===== config.mk =====
export PLATFORM = ihp-sg13g2
export DESIGN_NAME = dca_matrix_row_mover_flat
export DESIGN_NICKNAME = d
export VERILOG_FILES = /design/src/rtl/dca_matrix_row_mover_if.sv /design/src/rtl/dca_matrix_row_mover.sv /design/src/flat_wrapper.sv
export SDC_FILE = /design/constraint.sdc
export NUM_CORES = 1
export LEC_CHECK = 0
export BUFFER_PORTS_ARGS = -buffer_cell sg13g2_buf_2
export CAP_MARGIN = 20
export CORE_AREA = 30 30 324 327
export DETAILED_ROUTE_END_ITERATION = 10
export DIE_AREA = 0 0 354 357
export HOLD_SLACK_MARGIN = 0.15
export SYNTH_ARGS = -nofsm -noshare
export SYNTH_HDL_FRONTEND = slang
export SYNTH_SLANG_ARGS = --single-unit
export TNS_END_PERCENT = 50

===== constraint.sdc =====
create_clock -name clk -period 1.7 [get_ports clk]
set_input_delay 0.085 -clock clk [delete_from_list [all_inputs] [get_ports clk]]
set_output_delay 0.085 -clock clk [all_outputs]
set_load 0.01 [all_outputs]

===== src/rtl/dca_matrix_row_mover_if.sv =====
// Row-stream and matrix move-port bundle for dca_matrix_row_mover.
// The mover is the slave; the stream fabric and matrix model sit on the master side.
interface dca_matrix_row_mover_if #(
    parameter int unsigned BW_TENSOR_ROW = 256
);
    logic                     in_valid;
    logic                     in_ready;
    logic [BW_TENSOR_ROW-1:0] in_data;
    logic                     out_valid;
    logic                     out_ready;
    logic [BW_TENSOR_ROW-1:0] out_data;
    logic                     move_wenable;
    logic [BW_TENSOR_ROW-1:0] move_wdata_list;
    logic                     move_renable;
    logic [BW_TENSOR_ROW-1:0] move_rdata_list;

    modport slave (
        input  in_valid, in_data, out_ready, move_rdata_list,
        output in_ready, out_valid, out_data, move_wenable, move_wdata_list, move_renable
    );

    modport master (
        output in_valid, in_data, out_ready, move_rdata_list,
        input  in_ready, out_valid, out_data, move_wenable, move_wdata_list, move_renable
    );
endinterface


===== src/rtl/dca_matrix_row_mover.sv =====
// Row-stream controller for the move port of a row-granular DCA matrix register.
// LOAD writes one streamed row per beat; STORE pops rows to the output stream, optionally recirculating.
module dca_matrix_row_mover #(
    parameter int unsigned MATRIX_NUM_ROW   = 8,
    parameter int unsigned MATRIX_NUM_COL   = 8,
    parameter int unsigned BW_TENSOR_SCALAR = 32
) (
    input  logic                 clk,
    input  logic                 rst,
    input  logic                 load_start,
    input  logic                 store_start,
    input  logic                 store_keep,
    input  logic                 abort,
    output logic                 busy,
    output logic                 done,
    dca_matrix_row_mover_if.slave bus
);
    localparam int unsigned BW_TENSOR_ROW = MATRIX_NUM_COL * BW_TENSOR_SCALAR;
    localparam int unsigned BW_ROW_COUNT  = $clog2(MATRIX_NUM_ROW) + 1;
    localparam logic [BW_ROW_COUNT-1:0] LAST_ROW = BW_ROW_COUNT'(MATRIX_NUM_ROW - 1);

    typedef enum logic [1:0] {
        S_IDLE  = 2'd0,
        S_LOAD  = 2'd1,
        S_STORE = 2'd2
    } state_t;

    state_t                  state, state_d;
    logic [BW_ROW_COUNT-1:0] row_cnt, row_cnt_d;
    logic                    keep_q, keep_d;
    logic                    done_d;

    logic                     in_ready_c;
    logic                     out_valid_c;
    logic [BW_TENSOR_ROW-1:0] out_data_c;
    logic                     wen_c;
    logic [BW_TENSOR_ROW-1:0] wdata_c;
    logic                     ren_c;

    // State register; strobes derive from state so they drop as soon as rst rises.
    always_ff @(posedge clk or posedge rst) begin
        if (rst) begin
            state   <= S_IDLE;
            row_cnt <= '0;
            keep_q  <= 1'b0;
            done    <= 1'b0;
        end else begin
            state   <= state_d;
            row_cnt <= row_cnt_d;
            keep_q  <= keep_d;
            done    <= done_d;
        end
    end

    // Next-state and move/stream strobes; abort outranks a coincident beat.
    always_comb begin
        state_d     = state;
        row_cnt_d   = row_cnt;
        keep_d      = keep_q;
        done_d      = 1'b0;
        in_ready_c  = 1'b0;
        out_valid_c = 1'b0;
        out_data_c  = '0;
        wen_c       = 1'b0;
        wdata_c     = '0;
        ren_c       = 1'b0;

        unique case (state)
            S_IDLE: begin
                if (load_start) begin
                    state_d = S_LOAD;
                end else if (store_start) begin
                    state_d = S_STORE;
                    keep_d  = store_keep;
                end
            end

            S_LOAD: begin
                in_ready_c = 1'b1;
                if (abort) begin
                    state_d   = S_IDLE;
                    row_cnt_d = '0;
                    done_d    = 1'b1;
                end else if (bus.in_valid) begin
                    wen_c   = 1'b1;
                    wdata_c = bus.in_data;
                    if (row_cnt == LAST_ROW) begin
                        state_d   = S_IDLE;
                        row_cnt_d = '0;
                        done_d    = 1'b1;
                    end else begin
                        row_cnt_d = row_cnt + BW_ROW_COUNT'(1);
                    end
                end
            end

            S_STORE: begin
                out_valid_c = 1'b1;
                out_data_c  = bus.move_rdata_list;
                if (abort) begin
                    state_d   = S_IDLE;
                    row_cnt_d = '0;
                    done_d    = 1'b1;
                end else if (bus.out_ready) begin
                    ren_c = 1'b1;
                    // Recirculate: the popped row is written back at the bottom.
                    if (keep_q) begin
                        wen_c   = 1'b1;
                        wdata_c = bus.move_rdata_list;
                    end
                    if (row_cnt == LAST_ROW) begin
                        state_d   = S_IDLE;
                        row_cnt_d = '0;
                        done_d    = 1'b1;
                    end else begin
                        row_cnt_d = row_cnt + BW_ROW_COUNT'(1);
                    end
                end
            end

            default: begin
                state_d   = S_IDLE;
                row_cnt_d = '0;
            end
        endcase
    end

    assign busy                = (state != S_IDLE);
    assign bus.in_ready        = in_ready_c;
    assign bus.out_valid       = out_valid_c;
    assign bus.out_data        = out_data_c;
    assign bus.move_wenable    = wen_c;
    assign bus.move_wdata_list = wdata_c;
    assign bus.move_renable    = ren_c;
endmodule


===== src/flat_wrapper.sv =====
// flat-port wrapper written by rule: the top's interface ports become plain ports
module dca_matrix_row_mover_flat 
#(
    parameter int unsigned MATRIX_NUM_ROW   = 8,
    parameter int unsigned MATRIX_NUM_COL   = 8,
    parameter int unsigned BW_TENSOR_SCALAR = 32
)
  (clk, rst, load_start, store_start, store_keep, abort, busy, done, bus_in_valid, bus_in_data, bus_out_ready, bus_move_rdata_list, bus_in_ready, bus_out_valid, bus_out_data, bus_move_wenable, bus_move_wdata_list, bus_move_renable);
  dca_matrix_row_mover_if #(.BW_TENSOR_ROW((256))) bus_i ();
  input  logic clk;
  input  logic rst;
  input  logic load_start;
  input  logic store_start;
  input  logic store_keep;
  input  logic abort;
  output logic busy;
  output logic done;
  input wire logic [$bits(bus_i.in_valid)-1:0] bus_in_valid;
  input wire logic [$bits(bus_i.in_data)-1:0] bus_in_data;
  input wire logic [$bits(bus_i.out_ready)-1:0] bus_out_ready;
  input wire logic [$bits(bus_i.move_rdata_list)-1:0] bus_move_rdata_list;
  output wire logic [$bits(bus_i.in_ready)-1:0] bus_in_ready;
  output wire logic [$bits(bus_i.out_valid)-1:0] bus_out_valid;
  output wire logic [$bits(bus_i.out_data)-1:0] bus_out_data;
  output wire logic [$bits(bus_i.move_wenable)-1:0] bus_move_wenable;
  output wire logic [$bits(bus_i.move_wdata_list)-1:0] bus_move_wdata_list;
  output wire logic [$bits(bus_i.move_renable)-1:0] bus_move_renable;
  assign bus_i.in_valid = bus_in_valid;
  assign bus_i.in_data = bus_in_data;
  assign bus_i.out_ready = bus_out_ready;
  assign bus_i.move_rdata_list = bus_move_rdata_list;
  assign bus_in_ready = bus_i.in_ready;
  assign bus_out_valid = bus_i.out_valid;
  assign bus_out_data = bus_i.out_data;
  assign bus_move_wenable = bus_i.move_wenable;
  assign bus_move_wdata_list = bus_i.move_wdata_list;
  assign bus_move_renable = bus_i.move_renable;
  dca_matrix_row_mover #(.MATRIX_NUM_ROW(MATRIX_NUM_ROW), .MATRIX_NUM_COL(MATRIX_NUM_COL), .BW_TENSOR_SCALAR(BW_TENSOR_SCALAR)) u_core (.clk(clk), .rst(rst), .load_start(load_start), .store_start(store_start), .store_keep(store_keep), .abort(abort), .busy(busy), .done(done), .bus(bus_i));
endmodule

==> reports/results.env, run 1 <==
INSERTEDDIODECOUNT=0
TIMING.MAX_SLEW.REL_SLACK_PCT=89.4
FIN_AREA_SQ_MM=0.0197
MAX-VDD-IR-DROP_V=0.00411
ROUTED_WIRE_LENGTH_PER_INSTANCE_UM=49.5
CRIT_PATH_START_KIND='flop'
DIE_HEIGHT_UM=357
ANT_NETS=0
IO_BUFFER_COUNT=1037
CRITPATHREQUIREDTIME_PS=1620
CTS_BUFFER_DEPTH=2
GRT_START_MAX_NET_PINS=9
TIMING.CRITICAL_PATH.SLOWEST_STAGE_CELL='sg13g2_dfrbpq_2'
DRV.MAX_CAP_VIOLATION_COUNT=0
CTS_INSERTED_BUFFERS=3
VIAS_PER_CELL=5.48
WORSTSKEWPAIRLATENCY_PS=120
CRITPATHMOSTFREQUENTCELL='sg13g2_buf_1'
SYNTH_COMB_AREA_LEADER='simple AND/OR/NAND/NOR gates'
MIN_PERIOD_OVER_PERIOD_PCT=96.0
CLOCK_TREE_FROM_TRITONCTS='built'
DR.PASS1.ITERS=5
SYNTH_AREA_SQ_MM=0.0106
SETUP_WS_PS=68.5
CORE_SQ_MM=0.0866
SYNTHCELLS=1172
ROUTEDLENGTHMETAL2_UM=45000
CTS.CLK_SLEW.WORST_PATHS_PS=20
CTS.SINK_COUNT=8
DRV_SLEW=0
TIMING.CRITICAL_PATH.CELLS='nor2b_2 > nor2b_2 > nand2_2 > buf_1 > buf_1 > buf_4 > buf_1 > buf_1 > o21ai_1 > buf_2'
FINALSETUPVIOLCOUNT=0
WORST_HOLD_SLACK_PS=168
SETUP.WORST_PATH.END_CLASS='output port'
PATH_MAX_FANOUT=8
DRIVE_ABOVE_1_SHARE_PCT=47.1
CTS.HOLD.BUFFERS_ADDED=0
POST_SYNTHESIS_COMPOUND_GATE_AREA_FRACTION_PCT=23.3
METAL3ROUTEDLENGTH_UM=59900
DIEAREA_SQ_MM=0.126
SYNTHDISTINCTLIBCELLS=26
SYNTHXORXNORAREAFRAC_PCT=0.137
DETAIL_ROUTE.WIRELENGTH_UM=113000
DIE_W_UM=354
FIRST_ITER_VIOLATIONS=1024
LAYOUT.NETS=2804
DPL_CELL_AREA_SQ_MM=0.0194
MAPPEDNETLISTNETS=1692
HOLD_VIOLATIONS=0
DESIGN_POWER_TOTAL_mW=5.59
PWR_CELL_AREA_mW_PER_MM2=284
DETAIL_ROUTE.DRC_VIOLATIONS=0
AREA_GROWTH_SYN_TO_LAYOUT_PCT=85.6
SYNTH_SIMPLE_GATE_AREA_SHARE_PCT=41.8
TIMING.CRITICAL_PATH.BUF_INV=6
POST_SYNTH.CELL_AREA_AVG_SQ_UM=9.04
HP-CLASS='in -> reg'
TIGHTESTPINTRANSITION_PS=267
VIAS=12500
YOSYSWARNINGCOUNT=1
GRT_PASS1_WL_UM=138000
SYNTH.AREA.MUX_SHARE_PCT=0.171
YOSYS_REGISTER_BITS=8
CRITICALPATHCATEGORY='reg -> out'
CPLARGESTDELAYFAMILY='buffers and inverters'
NUMBER_OF_GLOBAL_ROUTE_VIAS_BEFORE_REPAIR=11800
WORST_PATH_LARGEST_CELL_DELAY_PS=200
FINALWEIGHTEDCONGESTION=0.737
METAL4_LENGTH_UM=7140
MAX_H_TREE_LEVEL=1
NUM_TAP_CELLS=0
DP_HPWL_UM=107000
ROWS=78
TOP_LEVEL_PORTS=1038
WORST-ENDPOINT-ARRIVAL_PS=1550
SYNTH_SEQ_AREA_SHARE_PCT=3.70
PINS_OVER_THEIR_FANOUT_LIMIT=0
GRT.TOTAL_USAGE_PCT=10.9
POWER.LEAKAGE_nW=4280
FIN_SKEW_PS=0.957
FINAL.MIN_CLOCK_PERIOD_PS=1630
DETAILEDPLACE.WORSTSLACK_PS=97.5
NUMBER_OF_ANTENNA_VIOLATIONS_AT_THE_FIRST_CHECK_IN_GLOBAL_ROUTING=2
STARTING_DENSITY_OF_THE_CORE_PCT=12.2
GLOBAL_ROUTE.OVERFLOW_TOTAL=0
MAX_FREQ_GHz=0.613
CLOCKROOTBUFFER='sg13g2_buf_16'
RUN_STATUS='complete, no violations'
-- worst paths after layout --
kind | from | to | slack (ps) | cells after the start
max | u_core.state[0]$_DFFE_PP0P_ | bus_move_wdata_list[234] | 70 | 10
min | store_keep | u_core.keep_q$_DFFE_PP0P_ | 170 | 2
max reg2reg | u_core.state[1]$_DFFE_PP0P_ | u_core.row_cnt[1]$_DFFE_PP0P_ | 790 | 4
min reg2reg | u_core.row_cnt[3]$_DFFE_PP0P_ | u_core.row_cnt[3]$_DFFE_PP0P_ | 290 | 1
max in group asynchronous | rst | u_core.row_cnt[3]$_DFFE_PP0P_ | 1310 | 2
min in group asynchronous | rst | u_core.state[0]$_DFFE_PP0P_ | 370 | 2
-- cell type report --
class                           count  area (sq um)
Clock buffer                        3           136
Fill cell                        6443         66900
Sequential cell                     8           394
Multi-Input combinational cell    811          6930
Timing Repair Buffer             1197         10800
Inverter                          263          1440
-- report_power, final --
part           internal [mW]  switching [mW]
clock                  0.256          0.0692
sequential             0.357          0.0459
combinational           1.96            2.89
-- routing by layer --
| layer | track usage (%) | share of wire (%) | vias to the layer above |
|---|---|---|---|
| Metal4 | 0.775 | 6.3 | 32 |
| Metal1 | - | - | 5697 |
| Metal3 | 21.0 | 53 | 724 |
| Metal2 | 21.8 | 40 | 6041 |
| Metal5 | 0.203 | 0.72 | - |
-- through the flow --
step | cells | setup TNS [ps] | utilization, %
after CTS | 2276 | 0 | 22.6
after floorplan | 1172 | 0 | -
after global routing | 2282 | -81.2 | 22.7
after detailed placement | 2271 | 0 | 22.5
after global placement | 2271 | 0 | 22.5
final | 2282 | 0 | 22.7
-- cell usage in the layout, fill, tap and decap left out, types with 3 or more instances in the layout --
| cell | count |
|---|---|
| sg13g2_and2_1 | 259 |
| sg13g2_buf_1 | 131 |
| sg13g2_buf_16 | 4 |
| sg13g2_buf_2 | 1055 |
| sg13g2_buf_4 | 3 |
| sg13g2_buf_8 | 7 |
| sg13g2_dfrbpq_1 | 7 |
| sg13g2_inv_1 | 262 |
| sg13g2_nand2_1 | 260 |
| sg13g2_nand2b_1 | 3 |
| sg13g2_nor2_1 | 3 |
| sg13g2_nor2b_1 | 3 |
| sg13g2_nor3_1 | 4 |
| sg13g2_o21ai_1 | 263 |
-- cell families after synthesis --
family                    after synthesis
AOI/OAI and AO/OA                     270
xor gates and xnor gates                1
buffers and inverters                 353
DFF                                     8
muxes                                   1
and+or+nand+nor                       539
-- cell usage after synthesis --
master / count / area, sq um
sg13g2_nand2b_2: 1 / 14.5
sg13g2_o21ai_1: 263 / 2390
sg13g2_nor2b_2: 2 / 25.4
sg13g2_nor3_1: 4 / 36.3
sg13g2_a21o_1: 2 / 25.4
sg13g2_mux2_1: 1 / 18.1
sg13g2_inv_1: 262 / 1430
sg13g2_a21oi_1: 2 / 18.1
sg13g2_buf_4: 6 / 87.1
sg13g2_buf_16: 23 / 1040
sg13g2_nand3_1: 2 / 18.1
sg13g2_buf_1: 2 / 14.5
sg13g2_a221oi_1: 1 / 14.5
sg13g2_nand2_2: 1 / 10.9
sg13g2_dfrbpq_1: 8 / 392
sg13g2_nand2_1: 260 / 1890
sg13g2_and2_1: 259 / 2350
sg13g2_nand2b_1: 3 / 27.2
sg13g2_or4_1: 1 / 14.5
sg13g2_nor2_1: 3 / 21.8
sg13g2_inv_4: 1 / 10.9
sg13g2_buf_2: 48 / 435
sg13g2_nor2b_1: 3 / 27.2
sg13g2_buf_8: 11 / 259
sg13g2_xnor2_1: 1 / 14.5
sg13g2_a22oi_1: 2 / 21.7
-- sequential cells by signal, summed over array words and instances, names as in the netlist --
register	count
u_core.done	1
u_core.keep_q	1
u_core.state	2
u_core.row_cnt	4
-- what timing repair did --
action                     CTS  global route
resized for setup            0             4
hold endpoints to repair     0             0
setup endpoints to repair    1             2
pin swaps                    2             2
setup buffers                2             6
(Power assumes the default switching activity.)
==> run 2, diff against run 1 <==
--- a/config.mk
+++ b/config.mk
@@ -11,6 +11,8 @@
 export DETAILED_ROUTE_END_ITERATION = 10
 export DIE_AREA = 0 0 354 357
 export HOLD_SLACK_MARGIN = 0.15
+export MAX_ROUTING_LAYER = Metal4
+export SETUP_SLACK_MARGIN = 0.2
 export SYNTH_ARGS = -nofsm -noshare
 export SYNTH_HDL_FRONTEND = slang
 export SYNTH_SLANG_ARGS = --single-unit
==> reports/results.env, run 2 (synthesis gave the netlist of run 1 again) <==
VIAS_PER_CELL=5.44  # -0.63%
GLOBAL_ROUTE.PEAK_USAGE_LAYER='Metal2'
LAYOUT_TOP_REGISTERS='u_core.row_cnt: 4 flops, u_core.state: 2 flops'
FILLERS=6305  # -2.1%
LAYOUT.NETS=2839  # +1.2%
ROUTED_WIRE_LENGTH_PER_INSTANCE_UM=49.1  # -0.67%
METAL4_LENGTH_UM=7280  # +2.0%
STARTING_DENSITY_OF_THE_CORE_PCT=12.2  # unchanged
WORST-ENDPOINT-ARRIVAL_PS=1570  # +20 ps
TIGHTESTPINTRANSITION_PS=259  # -7.29 ps
SEQUENTIAL_CELL_AREA_SQ_UM=396  # +0.46%
CRIT-REG2REG-LAUNCH='u_core.state[0]$_DFFE_PP0P_'
HOLD_PATH_STARTPOINT='load_start'
MULTIINPUTGATEAREA_SQ_MM=0.00695  # +0.29%
CLOCKROOTBUFFER='sg13g2_buf_16'
WORST_HOLD_SLACK_PS=171  # +3.56 ps
GRT_SETUP_UNREPAIRED='true'
NUMBER_OF_GLOBAL_ROUTE_VIAS_BEFORE_REPAIR=12000  # +1.1%
FINALSETUPVIOLCOUNT=0  # unchanged
DRV.MAX_CAP_VIOLATION_COUNT=0  # unchanged
HOLD_VIOLATIONS=0  # unchanged
LEADING_CELL_TYPES_IN_THE_LAYOUT_FILL_AND_TAPS_EXCLUDED='sg13g2_buf_2, sg13g2_o21ai_1, sg13g2_inv_1'
GRT.METAL4_USAGE_PCT=0.521  # -0.25 points
CORE_SQ_MM=0.0866  # unchanged
DRIVE_ABOVE_1_SHARE_PCT=49.4  # +2.3 points
CRIT_PATH_START_KIND='flop'
GRT_UTIL_METAL3_PCT=21.3  # +0.34 points
IO_BUFFER_COUNT=1037  # unchanged
ANT_NETS=0  # unchanged
NUM_TAP_CELLS=0  # unchanged
GLOBAL_ROUTE.OVERFLOW_TOTAL=0  # unchanged
NUMBER_OF_ANTENNA_VIOLATIONS_AT_THE_FIRST_CHECK_IN_GLOBAL_ROUTING=3  # +1
RUN_STATUS='complete, no violations'
CTS_INSERTED_BUFFERS=3  # unchanged
ROWS=78  # unchanged
GRT.TOTAL_USAGE_PCT=15.2  # +4.3 points
TOP_LEVEL_PORTS=1038  # unchanged
CLOCK_TREE_FROM_TRITONCTS='built'
PWR_CELL_AREA_mW_PER_MM2=296  # +4.2%
GRT_START_MAX_NET_PINS=9  # unchanged
MAX_FREQ_GHz=0.631  # +2.9%
MAX-VDD-IR-DROP_V=0.00319  # -22%
DP_HPWL_UM=107000  # unchanged
DPL_CELL_AREA_SQ_MM=0.0194  # unchanged
FINALWEIGHTEDCONGESTION=0.954  # +30%
CTS_BUFFER_DEPTH=2  # unchanged
POWER.LEAKAGE_nW=4220  # -1.3%
CTS.CLK_SLEW.WORST_PATHS_PS=20  # about the same
HP-CLASS='in -> reg'
FIN_TNS_SETUP_PS=0  # unchanged
FINAL.MIN_CLOCK_PERIOD_PS=1590  # -46.2 ps
SETUP.WORST_PATH.START='u_core.state[0]$_DFFE_PP0P_'
DIE_W_UM=354  # unchanged
DIEAREA_SQ_MM=0.126  # unchanged
CRITICALPATHCATEGORY='reg -> reg'
TIMING.MAX_SLEW.REL_SLACK_PCT=89.7  # +0.29 points
AREA_GROWTH_SYN_TO_LAYOUT_PCT=102
WORSTSKEWPAIRLATENCY_PS=120  # about the same
DRV_SLEW=0  # unchanged
FLIP_FLOP_COUNT_OF_THE_LARGEST_REGISTER_ALL_COPIES_AND_WORDS_ADDED=4  # unchanged
GLOBALROUTEMETAL2UTIL_PCT=22.1  # +0.35 points
GRT_PASS1_WL_UM=139000  # +1.1%
DETAIL_ROUTE.DRC_VIOLATIONS=0  # unchanged
DR.PASS1.ITERS=5  # unchanged
DETAILEDPLACE.WORSTSLACK_PS=97.5  # unchanged
COMMONEST_NON_FILL_NON_TAP_CELL_IN_THE_LAYOUT='sg13g2_buf_2'
DIE_HEIGHT_UM=357  # unchanged
PLACE_INST=2271  # unchanged
ROUTEDLENGTHMETAL2_UM=45700  # +1.4%
FINAL_CELL_COUNT_WITHOUT_FILLERS=2320  # +1.7%
VIAS=12600  # +1.0%
PINS_OVER_THEIR_FANOUT_LIMIT=0  # unchanged
FIN_AREA_SQ_MM=0.0214  # +8.6%
DETAIL_ROUTE.WIRELENGTH_UM=114000  # +0.98%
FIN_SKEW_PS=1.07  # +0.112 ps
SETUP.WORST_PATH.END_CLASS='flop'
MAX_H_TREE_LEVEL=1  # unchanged
MIN_PERIOD_OVER_PERIOD_PCT=93.3  # -2.7 points
LARGEST_REGISTER='u_core.row_cnt'
FIRST_ITER_VIOLATIONS=1180  # +15%
PATH_MAX_FANOUT=2  # -6
METAL3ROUTEDLENGTH_UM=61000  # +1.9%
CRITPATHREQUIREDTIME_PS=1680  # +60 ps
CTS.SINK_COUNT=8  # unchanged
SETUP_WS_PS=115  # +46.2 ps
run 2: layout make-up:
class	count	area share [%]
Clock buffer	3	0.637
Sequential cell	8	1.85
Antenna cell	3	0.0764
Inverter	263	6.76
Timing Repair Buffer	1232	58.1
Multi-Input combinational cell	811	32.5
run 2: stage by stage:
stage	util, %	power (mW)
after global placement	22.5	5.18
after detailed placement	22.5	5.19
after floorplan	-	2.81
after CTS	22.9	5.63
after global routing	24.7	6.67
final	24.7	6.32
run 2: final timing paths:
check                      cells past startpoint                            end  slack [ps]
min in group asynchronous                      2    u_core.state[0]$_DFFE_PP0P_         360
setup reg to reg                              18    u_core.state[1]$_DFFE_PP0P_         110
hold / removal                                 2    u_core.state[0]$_DFFE_PP0P_         170
hold reg to reg                                1  u_core.row_cnt[3]$_DFFE_PP0P_         290
setup / recovery                              18    u_core.state[1]$_DFFE_PP0P_         110
max in group asynchronous                      2  u_core.row_cnt[3]$_DFFE_PP0P_        1310
run 2: repair_timing:
| action | 4_1_cts | 5_1_grt |
|---|---|---|
| pin swaps | 3 | 32 |
| cloned | 0 | 0 |
| setup endpoints to repair | 72 | 200 |
| hold buffers | 0 | 0 |
| setup buffers | 22 | 21 |
| resized for setup | 15 | 156 |
run 2: power breakdown:
part | internal [mW] | switching [mW]
sequential | 0.358 | 0.0339
combinational | 2.56 | 3.04
clock | 0.256 | 0.0692
total | 3.18 | 3.14
run 2: layer usage:
layer   part of all wire [%]  vias up
Metal1                     -     5776
Metal2                    40     6168
Metal3                    54      678
Metal4                   6.4        0
Metal5                     0        -
run 2: critical path: stages, from the launching register on:
cell             delay, ps
sg13g2_dfrbpq_2        180
sg13g2_nor2b_2         100
sg13g2_nor2b_2         110
sg13g2_buf_1            70
sg13g2_buf_1            60
sg13g2_buf_1            60
sg13g2_buf_1            60
sg13g2_buf_1            60
sg13g2_buf_1            60
sg13g2_buf_1            60
sg13g2_buf_1            60
sg13g2_buf_1            60
sg13g2_buf_2            70
sg13g2_buf_1            60
sg13g2_buf_1            60
sg13g2_buf_1            60
sg13g2_buf_2            70
sg13g2_a221oi_1         70
sg13g2_a22oi_1         110
